--- config.mk ---
export PLATFORM = asap7
export DESIGN_NAME = seq_divider
export DESIGN_NICKNAME = d
export VERILOG_FILES = /design/src/rtl/seq_divider.sv
export SDC_FILE = /design/constraint.sdc
export NUM_CORES = 1
export LEC_CHECK = 0
export ABC_AREA = 1
export BUFFER_PORTS_ARGS = -buffer_cell BUFx2_ASAP7_75t_R
export CORE_MARGIN = 1
export CORE_UTILIZATION = 62
export CORNER = WC
export DETAILED_ROUTE_END_ITERATION = 6
export PLACE_DENSITY = 0.86
export SLEW_MARGIN = 0
export SYNTH_ARGS = -nofsm -noshare
export SYNTH_HDL_FRONTEND = slang
export SYNTH_SLANG_ARGS = --single-unit
--- constraint.sdc ---
# times in ps, capacitances in fF
create_clock -name clk -period 1280 [get_ports clk]
set_clock_uncertainty 15 [all_clocks]
set_input_delay 256 -clock clk [delete_from_list [all_inputs] [get_ports clk]]
set_output_delay 256 -clock clk [all_outputs]
set_load 2 [all_outputs]
--- src/rtl/seq_divider.sv ---
// Iterative restoring divider: one quotient bit per cycle, valid/ready on both sides.
// Divide-by-zero short-circuits to DONE with an all-ones quotient and a flag.
`timescale 1ns/1ps
module seq_divider #(
    parameter int DIVIDEND_WIDTH = 8,
    parameter int DIVISOR_WIDTH  = 4
) (
    input  logic                      clk,
    input  logic                      reset,
    input  logic                      io_in_valid,
    output logic                      io_in_ready,
    input  logic [DIVIDEND_WIDTH-1:0] io_in_dividend,
    input  logic [DIVISOR_WIDTH-1:0]  io_in_divisor,
    output logic                      io_out_valid,
    input  logic                      io_out_ready,
    output logic [DIVIDEND_WIDTH-1:0] io_out_quotient,
    output logic [DIVISOR_WIDTH-1:0]  io_out_remainder,
    output logic                      io_out_div_by_zero
);

    localparam int CW = (DIVIDEND_WIDTH > 1) ? $clog2(DIVIDEND_WIDTH) : 1;

    typedef enum logic [1:0] {IDLE, BUSY, DONE} state_t;

    state_t                      state;
    logic [DIVIDEND_WIDTH-1:0]   q;
    logic [DIVISOR_WIDTH-1:0]    d;
    logic [DIVISOR_WIDTH-1:0]    r;
    logic [CW-1:0]               cnt;
    logic                        dbz;

    logic [DIVISOR_WIDTH:0]      r_sh;
    logic [DIVISOR_WIDTH:0]      r_diff;
    logic [DIVISOR_WIDTH-1:0]    r_nxt;
    logic [DIVIDEND_WIDTH-1:0]   q_nxt;

    // Partial remainder always stays below D, so its top bit is implicitly zero and
    // the MSB of the extended difference is the borrow (set means R' < D).
    always_comb begin
        r_sh   = {r, q[DIVIDEND_WIDTH-1]};
        r_diff = r_sh - {1'b0, d};
        r_nxt  = r_sh[DIVISOR_WIDTH-1:0];
        q_nxt  = {q[DIVIDEND_WIDTH-2:0], 1'b0};
        if (!r_diff[DIVISOR_WIDTH]) begin
            r_nxt = r_diff[DIVISOR_WIDTH-1:0];
            q_nxt = {q[DIVIDEND_WIDTH-2:0], 1'b1};
        end
    end

    always_ff @(posedge clk or posedge reset) begin
        if (reset) begin
            state              <= IDLE;
            q                  <= '0;
            d                  <= '0;
            r                  <= '0;
            cnt                <= '0;
            dbz                <= 1'b0;
            io_in_ready        <= 1'b1;
            io_out_valid       <= 1'b0;
            io_out_quotient    <= '0;
            io_out_remainder   <= '0;
            io_out_div_by_zero <= 1'b0;
        end else begin
            case (state)
                IDLE: begin
                    if (io_in_valid) begin
                        q           <= io_in_dividend;
                        d           <= io_in_divisor;
                        r           <= '0;
                        cnt         <= CW'(DIVIDEND_WIDTH - 1);
                        io_in_ready <= 1'b0;
                        if (io_in_divisor == '0) begin
                            q     <= '1;
                            r     <= io_in_dividend[DIVISOR_WIDTH-1:0];
                            dbz   <= 1'b1;
                            state <= DONE;
                        end else begin
                            dbz   <= 1'b0;
                            state <= BUSY;
                        end
                    end
                end
                BUSY: begin
                    q   <= q_nxt;
                    r   <= r_nxt;
                    cnt <= cnt - CW'(1);
                    if (cnt == '0) state <= DONE;
                end
                DONE: begin
                    // First DONE cycle publishes the result; later cycles wait for the consumer.
                    if (!io_out_valid) begin
                        io_out_valid       <= 1'b1;
                        io_out_quotient    <= q;
                        io_out_remainder   <= r;
                        io_out_div_by_zero <= dbz;
                    end else if (io_out_ready) begin
                        io_out_valid <= 1'b0;
                        io_in_ready  <= 1'b1;
                        state        <= IDLE;
                    end
                end
                default: state <= IDLE;
            endcase
        end
    end

endmodule

; Word-level counts from Yosys, hierarchy flattened
; Index checks and enable logic that the tools add are counted.
[totals]
elab_cells = 53
in_bits = 16
out_inout_bits = 15
register_bits = 37
[op_classes]
reduce_logical = 10
add_sub_neg = 2
n_eq_ne = 6
mux = 23
n_bitwise = 1
[ops]
columns = operator, n
row1 = 2-to-1 mux 8 bit, 2
row2 = one-hot mux 8 bit (2 select lines), 1
row3 = 2-to-1 mux 4 bit, 3
row4 = 2-to-1 mux 2 bit, 5
row5 = != test 2 bit (second input constant), 4
row6 = one-hot mux 4 bit (2 select lines), 1
row7 = AND reduction 4 bit, 2
row8 = 2-to-1 mux 1 bit, 7
row9 = one-hot mux 2 bit (3 select lines), 1
row10 = one-hot mux 3 bit (2 select lines), 1
row11 = AND reduction 2 bit, 3
row12 = subtractor 5 x 4 -> 5 bit, 1
row13 = logical NOT 4 bit, 1
row14 = nonzero test 2 bit, 2
row15 = logical NOT 3 bit, 1
row16 = 2-to-1 mux 3 bit, 1
row17 = subtractor 3 x 1 -> 3 bit (second input constant), 1
row18 = equality test 2 x 1 -> 1 bit (second input constant), 1
row19 = equality test 2 bit (second input constant), 1
row20 = logical NOT 2 bit, 1
row21 = one-hot mux 1 bit (2 select lines), 1
row22 = inverter 1 bit, 1

; Logic depth before layout (Yosys ltp)
; Gate-level depths: netlist (run 1).
[logic_depth]
ltp_word = 4
mapped_depth = 11
ltp_nobuf = 11

; Least setup slack after synthesis (run 1)
; No wires, ideal clock.
[synth_timing]
path_kind = input to register
start = input port io_in_divisor[3]
end = register r[0]
setup_slack_ps = 786.3
setup_time_ps = 36.2
stages = 6
t_required_ps = 1228.8
t_arrival_ps = 442.5
n_path_buf = 0
cell_sequence = NOR2x1 > AND3x2 > NAND2x1 > AND2x4 > AO21x1 > AOI21x1
[synth_between]
elab_chain_len = 4
[synth_rtl]
columns = element, line_no
row1 = "start, declared", 13  ; input logic [DIVISOR_WIDTH-1:0] io_in_divisor,
row2 = logical NOT 4 bit, 72  ; if (io_in_divisor == '0) begin
row3 = 2-to-1 mux 4 bit, 72
row4 = 2-to-1 mux 4 bit, 66  ; if (io_in_valid) begin
row5 = one-hot mux 4 bit (2 select lines), 64  ; case (state)
row6 = "end signal, assigned", 74  ; r <= io_in_dividend[DIVISOR_WIDTH-1:0];
row7 = "end signal, assigned", 85  ; r <= r_nxt;
row8 = "end, declared", 28  ; logic [DIVISOR_WIDTH-1:0] r;
; No other way between the ends. The select of a mux whose other input is x is not followed.
; A chain may end at the register's enable or synchronous reset.

; Worst setup path in the final report (run 1)
[layout_timing]
start = register q[7]
end = register r[3]
[layout_between]
elab_chain_len = 3
[layout_rtl]
columns = element, line_no
row1 = "start, declared", 26  ; logic [DIVIDEND_WIDTH-1:0] q;
row2 = "start signal, assigned", 67  ; q <= io_in_dividend;
row3 = "start signal, assigned", 84  ; q <= q_nxt;
row4 = subtractor 5 x 4 -> 5 bit, 41  ; r_diff = r_sh - {1'b0, d};
row5 = 2-to-1 mux 4 bit, 44  ; if (!r_diff[DIVISOR_WIDTH]) begin
row6 = one-hot mux 4 bit (2 select lines), 64
; No other way between the ends.

==> summary.md, run 1 <==
| Metric | Value |
|---|---|
| Fin util | `0.758` |
| Clock buffer depth | `2` |
| Placement Setup Slack | `just under 700 ps` |
| Placement Cell Area | `~35 sq um` |
| Share of post-route cells with drive strength above 1 | `0.269` |
| M3 wire len | `between 200 and 250 um` |
| ANT nets after route | `0` |
| Vias | `1979` |
| Setup Fix Bufs, Post-CTS | `0` |
| Fin area | `between 30 and 40 sq um` |
| Initial core utilization | `0.645` |
| Antenna cells | `0` |
| Post-Synthesis Cells | `around 220` |
| Post_cts resized | `0` |
| Rows | `25` |
| Switching part of the total | `0.432` |
| #FFs+latches synth | `37` |
| Combinational Power Share | `0.556` |
| Maximum Capacitance Violations | `0` |
| Clk pwr share | `0.085` |
| Critical path required time | `around 1300 ps` |
| Max Fclk | `1880 MHz` |
| Die X | `about 9 um` |
| FFs w/ async S/R, synth | `1.00` |
| Synth Flop Type | `DFFASRHQNx1` |
| Leakage | `between 200 and 300 nW` |
| Top-count cell post-synth | `DFFASRHQNx1` |
| Area leader, netlist | `DFFASRHQNx1` |
| Die ar. | `80.4 sq um` |
| Post-synth top area share | `0.466` |
| First-pass DRT Iterations | `3` |
| Wire length per cell | `roughly 1.4 um` |
| Tcrit/Tclk final | `0.416` |
| Gr ovfl total | `0` |
| Num CTS Buffers | `5` |
| Final Hold Fails | `0` |
| Critical Path Fanout Max | `5` |
| Seq pwr share | `0.360` |
| Status | `complete, no violations` |
| Total power | `about 160 uW` |
| Kind of end point of the critical path | `register` |
| Drt via density | `~5.9` |
| Max-slew violation count | `0` |
| Layout Nets | `about 300` |
| Tot GR Track Use | `0.0780` |
| Final HPWL from detailed placement | `~360 um` |
| Die height | `about 9 um` |
| Syn avg cell area | `about 0.14 sq um` |
| Largest net degree at the start of global routing | `38` |
| Top area cells in the synthesized netlist | `DFFASRHQNx1 (47%), AO21x1 (7.6%), NOR2x1 (6.7%)` |
| Min Clock Period, post-route | `533 ps` |
| Synth Cell Area | `30.1 sq um` |
| Worst vdd ir | `1.05 mV` |
| Wire length on M2 | `between 150 and 200 um` |
| First-pass GRT wire length | `between 700 and 800 um` |
| Setup TNS | `0 ps` |
| M4 WL | `roughly 54 um` |
| Vias in the first global route | `~1900` |
| Number of library cell types mapped by synthesis | `32` |
| H-tree depth | `2` |
| CTS Sinks | `37` |
| Slew HR | `0.243` |
| Arr. time, crit path | `about 560 ps` |
| Core area | `roughly 47 sq um` |
| Setup CP Type | `reg2reg` |
| Setup-failing EPs final | `0` |
| Worst-path clk slew | `49 ps` |
| RSZ-0062 raised after global routing | `false` |
| Tightest Pin Transition | `roughly 240 ps` |
| Gpl congestion | `~0.51` |
| DR DRC count | `0` |
| Ports | `31` |
| CP Launch Type | `register` |
| DRT Wirelength | `462 um` |
| CTS tree | `built` |
| Synth warn | `1` |
| Post-CTS Hold Buffers | `0` |
| Final WS setup | `roughly 750 ps` |
| Layout area overhead | `17.5%` |
| Worst Hold Class | `reg2reg` |
| Root Driver | `BUFx2` |
| DRT iter0 DRCs | `32` |
| PD cells | `approximately 4600 nW/um^2` |
| Worst skew pair latency | `about 76 ps` |
| Number of I/O port buffers | `30` |
| Design internal power | `a little over 90 uW` |
| Top cells by count, synth | `DFFASRHQNx1 (37), INVx1 (34), AO21x1 (26), NOR2x1 (23), NAND2x1 (17)` |
| Sequential area share after synthesis | `0.466` |
| P_sw | `around 70 uW` |
==> stage by stage <==
step / hold WS (ps) / instances
after detailed placement: 70.0 / 326
after floorplan: 65.4 / 253
final: 68.2 / 333
after global routing: 71.8 / 333
after CTS: 68.8 / 333
after global placement: 69.5 / 326
==> critical path, stage by stage (launching register included) <==
cell and delay [ps]:
DFFASRHQNx1 119, INVx1 38, NOR2x1 30, FAx1 82, INVx1 36, NAND2x1 26, NAND2x1 17, OAI21x1 27
NAND2x1 43, AOI21x1 28, OAI21x1 19, AOI21x1 23
==> area by class of cell <==
class | count | area [sq um]
clock buffers | 7 | 0.612
inverters | 42 | 2.04
tie cells | 37 | 1.62
fillers | 257 | 11.3
well taps | 50 | 1.46
flip-flops and latches | 37 | 14.0
repair buffers | 30 | 2.19
multi-input cells | 130 | 13.4
==> worst paths after layout <==
| path | startpoint | to | slack [ps] | cells after the start |
|---|---|---|---|---|
| worst min register to register | q[6] | q[6] | 68 | 1 |
| worst max-delay path | q[7] | r[3] | 747 | 11 |
| min in group asynchronous | reset | io_out_quotient[3] | 217 | 2 |
| worst max register to register | q[7] | r[3] | 747 | 11 |
| max in group asynchronous | reset | io_in_ready | 921 | 2 |
| worst min-delay path | q[6] | q[6] | 68 | 1 |
==> metal layers <==
| metal | up-vias | part of all wire | track usage |
|---|---|---|---|
| M7 | - | 0 | 0 |
| M6 | 0 | 0 | 0 |
| M5 | 0 | 0.039 | 0.0269 |
| M4 | 18 | 0.12 | 0.0315 |
| M3 | 116 | 0.50 | 0.157 |
| M2 | 1070 | 0.34 | 0.167 |
| M1 | 775 | - | - |
==> cell families (layout without fill, tap and decap cells) <==
| kind of cell | Yosys count | count (layout) | synth area share |
|---|---|---|---|
| buffers and inverters | 49 | 79 | 0.0862 |
| AND/OR/NAND/NOR | 56 | 56 | 0.175 |
| flip-flops | 37 | 37 | 0.466 |
| XOR/XNOR | 2 | 2 | 0.0107 |
| AO/OA/AOI/OAI | 70 | 70 | 0.247 |
| other | 1 | 37 | 0.00145 |
| adder cells (fa/ha/maj) | 2 | 2 | 0.0136 |
==> placed cells by master, fill, tap and decap left out, drive strengths merged <==
master,Yosys,final
AO21,28,28
AOI22,6,6
OA21,11,11
INV,42,42
AOI21,15,15
TIEHI,1,37
OA211,1,1
BUF,7,37
DFFASRHQN,37,37
AO32,1,1
AND3,2,2
AO221,1,1
NOR2,27,27
AND2,7,7
FA,2,2
NAND2,18,18
XOR2,1,1
XNOR2,1,1
OR3,1,1
OAI22,1,1
OAI21,6,6
OR2,1,1
==> state kept, by name, indices dropped and copies added, names as in the netlist, 2 cells and up <==
register	cells
cnt	3
d	4
io_out_quotient	8
io_out_remainder	4
q	8
r	4
state	2
==> power by group through the flow <==
stage	combinational [mW]	sequential, mW	clock (mW)
floorplan	0.0804	0.0577	0
global placement	0.0894	0.0591	0
detailed placement	0.0904	0.0595	0
CTS	0.0906	0.0586	0.0138
global route	0.0954	0.0596	0.0145
finish	0.0903	0.0585	0.0138
Power figures use the tool's default switching activity.
==> inputs of run 2 (changes only) <==
- CORE_UTILIZATION: 62 -> 58
- PLACE_DENSITY: 0.86 -> 0.81
- clock period: 1280 -> 535 ps (I/O delays scaled with it)
==> run 2 against run 1 <==
  * Global-route usage shrank 0.053 points
  * Routed wire length grew 8.7%
  * Final cell count grew 2.1%
  * Critical endpoint is now r[1]
==> summary.md, run 2 (synthesis results as in run 1) <==
| Metric | Value |
|---|---|
| Drt via density | `5.85 (was 5.94)` |
| Kind of end point of the critical path | `register (unchanged)` |
| Number of I/O port buffers | `30 (unchanged)` |
| Share of post-route cells with drive strength above 1 | `0.281 (was 0.269)` |
| Status | `complete, no violations (unchanged)` |
| Largest net degree at the start of global routing | `29 (was 38)` |
| Tcrit/Tclk final | `0.929 (was 0.416)` |
| Maximum Capacitance Violations | `0 (unchanged)` |
| Die height | `9.20 um (was 8.97 um)` |
| Slew HR | `0.441 (was 0.243)` |
| First-pass DRT Iterations | `2 (was 3)` |
| Core area | `50.0 sq um (was 46.7 sq um)` |
| M4 WL | `42 um (was 54 um)` |
| M3 wire len | `251 um (was 231 um)` |
| Max Fclk | `2010 MHz (was 1880 MHz)` |
| Tightest Pin Transition | `179 ps (was 242 ps)` |
| Fin area | `36.0 sq um (was 35.4 sq um)` |
| Wire length on M2 | `192 um (was 159 um)` |
| Layout fillers | `290 (was 257)` |
| DRT iter0 DRCs | `34 (was 32)` |
| Gpl congestion | `0.526 (was 0.510)` |
| Setup CP Type | `reg2reg (unchanged)` |
| Die X | `9.20 um (was 8.97 um)` |
| Vias | `1990 (was 1979)` |
| ANT nets after route | `0 (unchanged)` |
| CP Launch Type | `register (unchanged)` |
| Post_cts resized | `0 (unchanged)` |
| Tot GR Track Use | `0.0775 (was 0.0780)` |
| Min Clock Period, post-route | `497 ps (was 533 ps)` |
| DR DRC count | `0 (unchanged)` |
| PD cells | `11200 nW/um^2 (was 4590 nW/um^2)` |
| Wire length per cell | `1.48 um (was 1.39 um)` |
| Layout Nets | `305 (was 301)` |
| Worst vdd ir | `2.64 mV (was 1.05 mV)` |
| Storage element area | `14.0 sq um (unchanged)` |
| Min Hold Slack | `15.6 ps (was 68.2 ps)` |
| Placed Cells | `332 (was 326)` |
| Rows | `26 (was 25)` |
| Vias in the first global route | `1900 (was 1880)` |
| Antenna cells | `0 (unchanged)` |
| Critical Path Fanout Max | `4 (was 5)` |
| R2r worst-path depth | `10 (was 11)` |
| Placement Cell Area | `35.1 sq um (was 34.8 sq um)` |
| Flop-to-flop setup slack | `38 ps (was 747 ps)` |
| H-tree depth | `2 (unchanged)` |
| Multi-input gate area | `13.4 sq um (unchanged)` |
| Setup-failing EPs final | `0 (unchanged)` |
| Gr ovfl total | `0 (unchanged)` |
| Worst Hold Class | `in2async (was reg2reg)` |
| Layout area overhead | `19.5% (was 17.5%)` |
| Top Registers | `io_out_quotient (8), q (8) (unchanged)` |
| DRT Wirelength | `502 um (was 462 um)` |
| Initial core utilization | `0.602 (was 0.645)` |
| CTS tree | `built (unchanged)` |
| RSZ-0062 raised after global routing | `false (unchanged)` |
| Worst r2r src | `q[7] (unchanged)` |
| Ports | `31 (unchanged)` |
| Worst skew pair latency | `79 ps (was 76 ps)` |
| Root Driver | `BUFx2 (unchanged)` |
| Commonest non-fill, non-tap cells in the layout | `BUFx2 (39), DFFASRHQNx1 (37), TIEHIx1 (37) (was DFFASRHQNx1 (37), TIEHIx1 (37), BUFx2 (36))` |
| Setup Fix Bufs, Post-CTS | `0 (unchanged)` |
| FF-to-FF End | `r[1] (was r[3])` |
| Final std cells w/o fill | `340 (was 333)` |
| Max-slew violation count | `0 (unchanged)` |
| Num CTS Buffers | `5 (unchanged)` |
| Final Hold Fails | `0 (unchanged)` |
| Worst-path clk slew | `55 ps (was 49 ps)` |
| Commonest non-fill, non-tap cell in the layout | `BUFx2` |
| First-pass GRT wire length | `842 um (was 796 um)` |
| Leakage | `302 nW (was 293 nW)` |
| Fin util | `0.719 (was 0.758)` |
| Clock buffer depth | `2 (unchanged)` |
| Post-CTS Hold Buffers | `0 (unchanged)` |
| Final HPWL from detailed placement | `381 um (was 359 um)` |
| Setup TNS | `0 ps (unchanged)` |
| Die ar. | `84.7 sq um (was 80.4 sq um)` |
| Arr. time, crit path | `530 ps (was 565 ps)` |
| CTS Sinks | `37 (unchanged)` |
| Critical path required time | `568 ps (was 1312 ps)` |
==> run 2: where the power goes <==
part / switching, mW / internal (mW)
Clock: 0.0209 / 0.0211
Combinational: 0.121 / 0.0991
Sequential: 0.0301 / 0.110
Total: 0.172 / 0.230
==> run 2: worst max-delay path by stage <==
stage            to  slack, ps  start  cells past startpoint
2_1_floorplan  r[2]         47   q[7]                     11
3_3_place_gp   r[1]         57   q[7]                     10
3_5_place_dp   r[0]         49   q[7]                     10
4_1_cts        r[1]         40   q[7]                     10
5_1_grt        r[1]         21   q[7]                     10
6_report       r[1]         38   q[7]                     10
==> run 2: final cells by class <==
cell class | instances | share of cell area
Tie cell | 37 | 0.0450
Inverter | 42 | 0.0567
Timing Repair Buffer | 34 | 0.0693
Tap cell | 52 | 0.0421
Clock buffer | 8 | 0.0235
Multi-Input combinational cell | 130 | 0.374
Sequential cell | 37 | 0.390
==> run 2: critical path, stage by stage (launching register included) <==
cell and delay [ps]:
DFFASRHQNx1 120, INVx1 37, NOR2x1 28, FAx1 44
BUFx2 54, AOI21x1 23, OAI21x1 35, NAND2x1 40
AOI21x1 27, OAI21x1 21, AOI21x1 22
==> run 2: through the flow <==
| step | power (mW) | setup WS [ps] |
|---|---|---|
| after floorplan | 0.330 | 46.8 |
| after global placement | 0.360 | 57.0 |
| after detailed placement | 0.363 | 48.7 |
| after CTS | 0.404 | 40.4 |
| after global routing | 0.418 | 20.9 |
| final | 0.402 | 38.1 |
==> run 2: metal layers <==
layer	share of wire	track usage	vias up
M4	0.084	0.0276	17
M7	0	0	-
M2	0.38	0.172	1081
M3	0.50	0.154	108
M1	-	-	784
M6	0	0	0
M5	0.032	0.0263	0
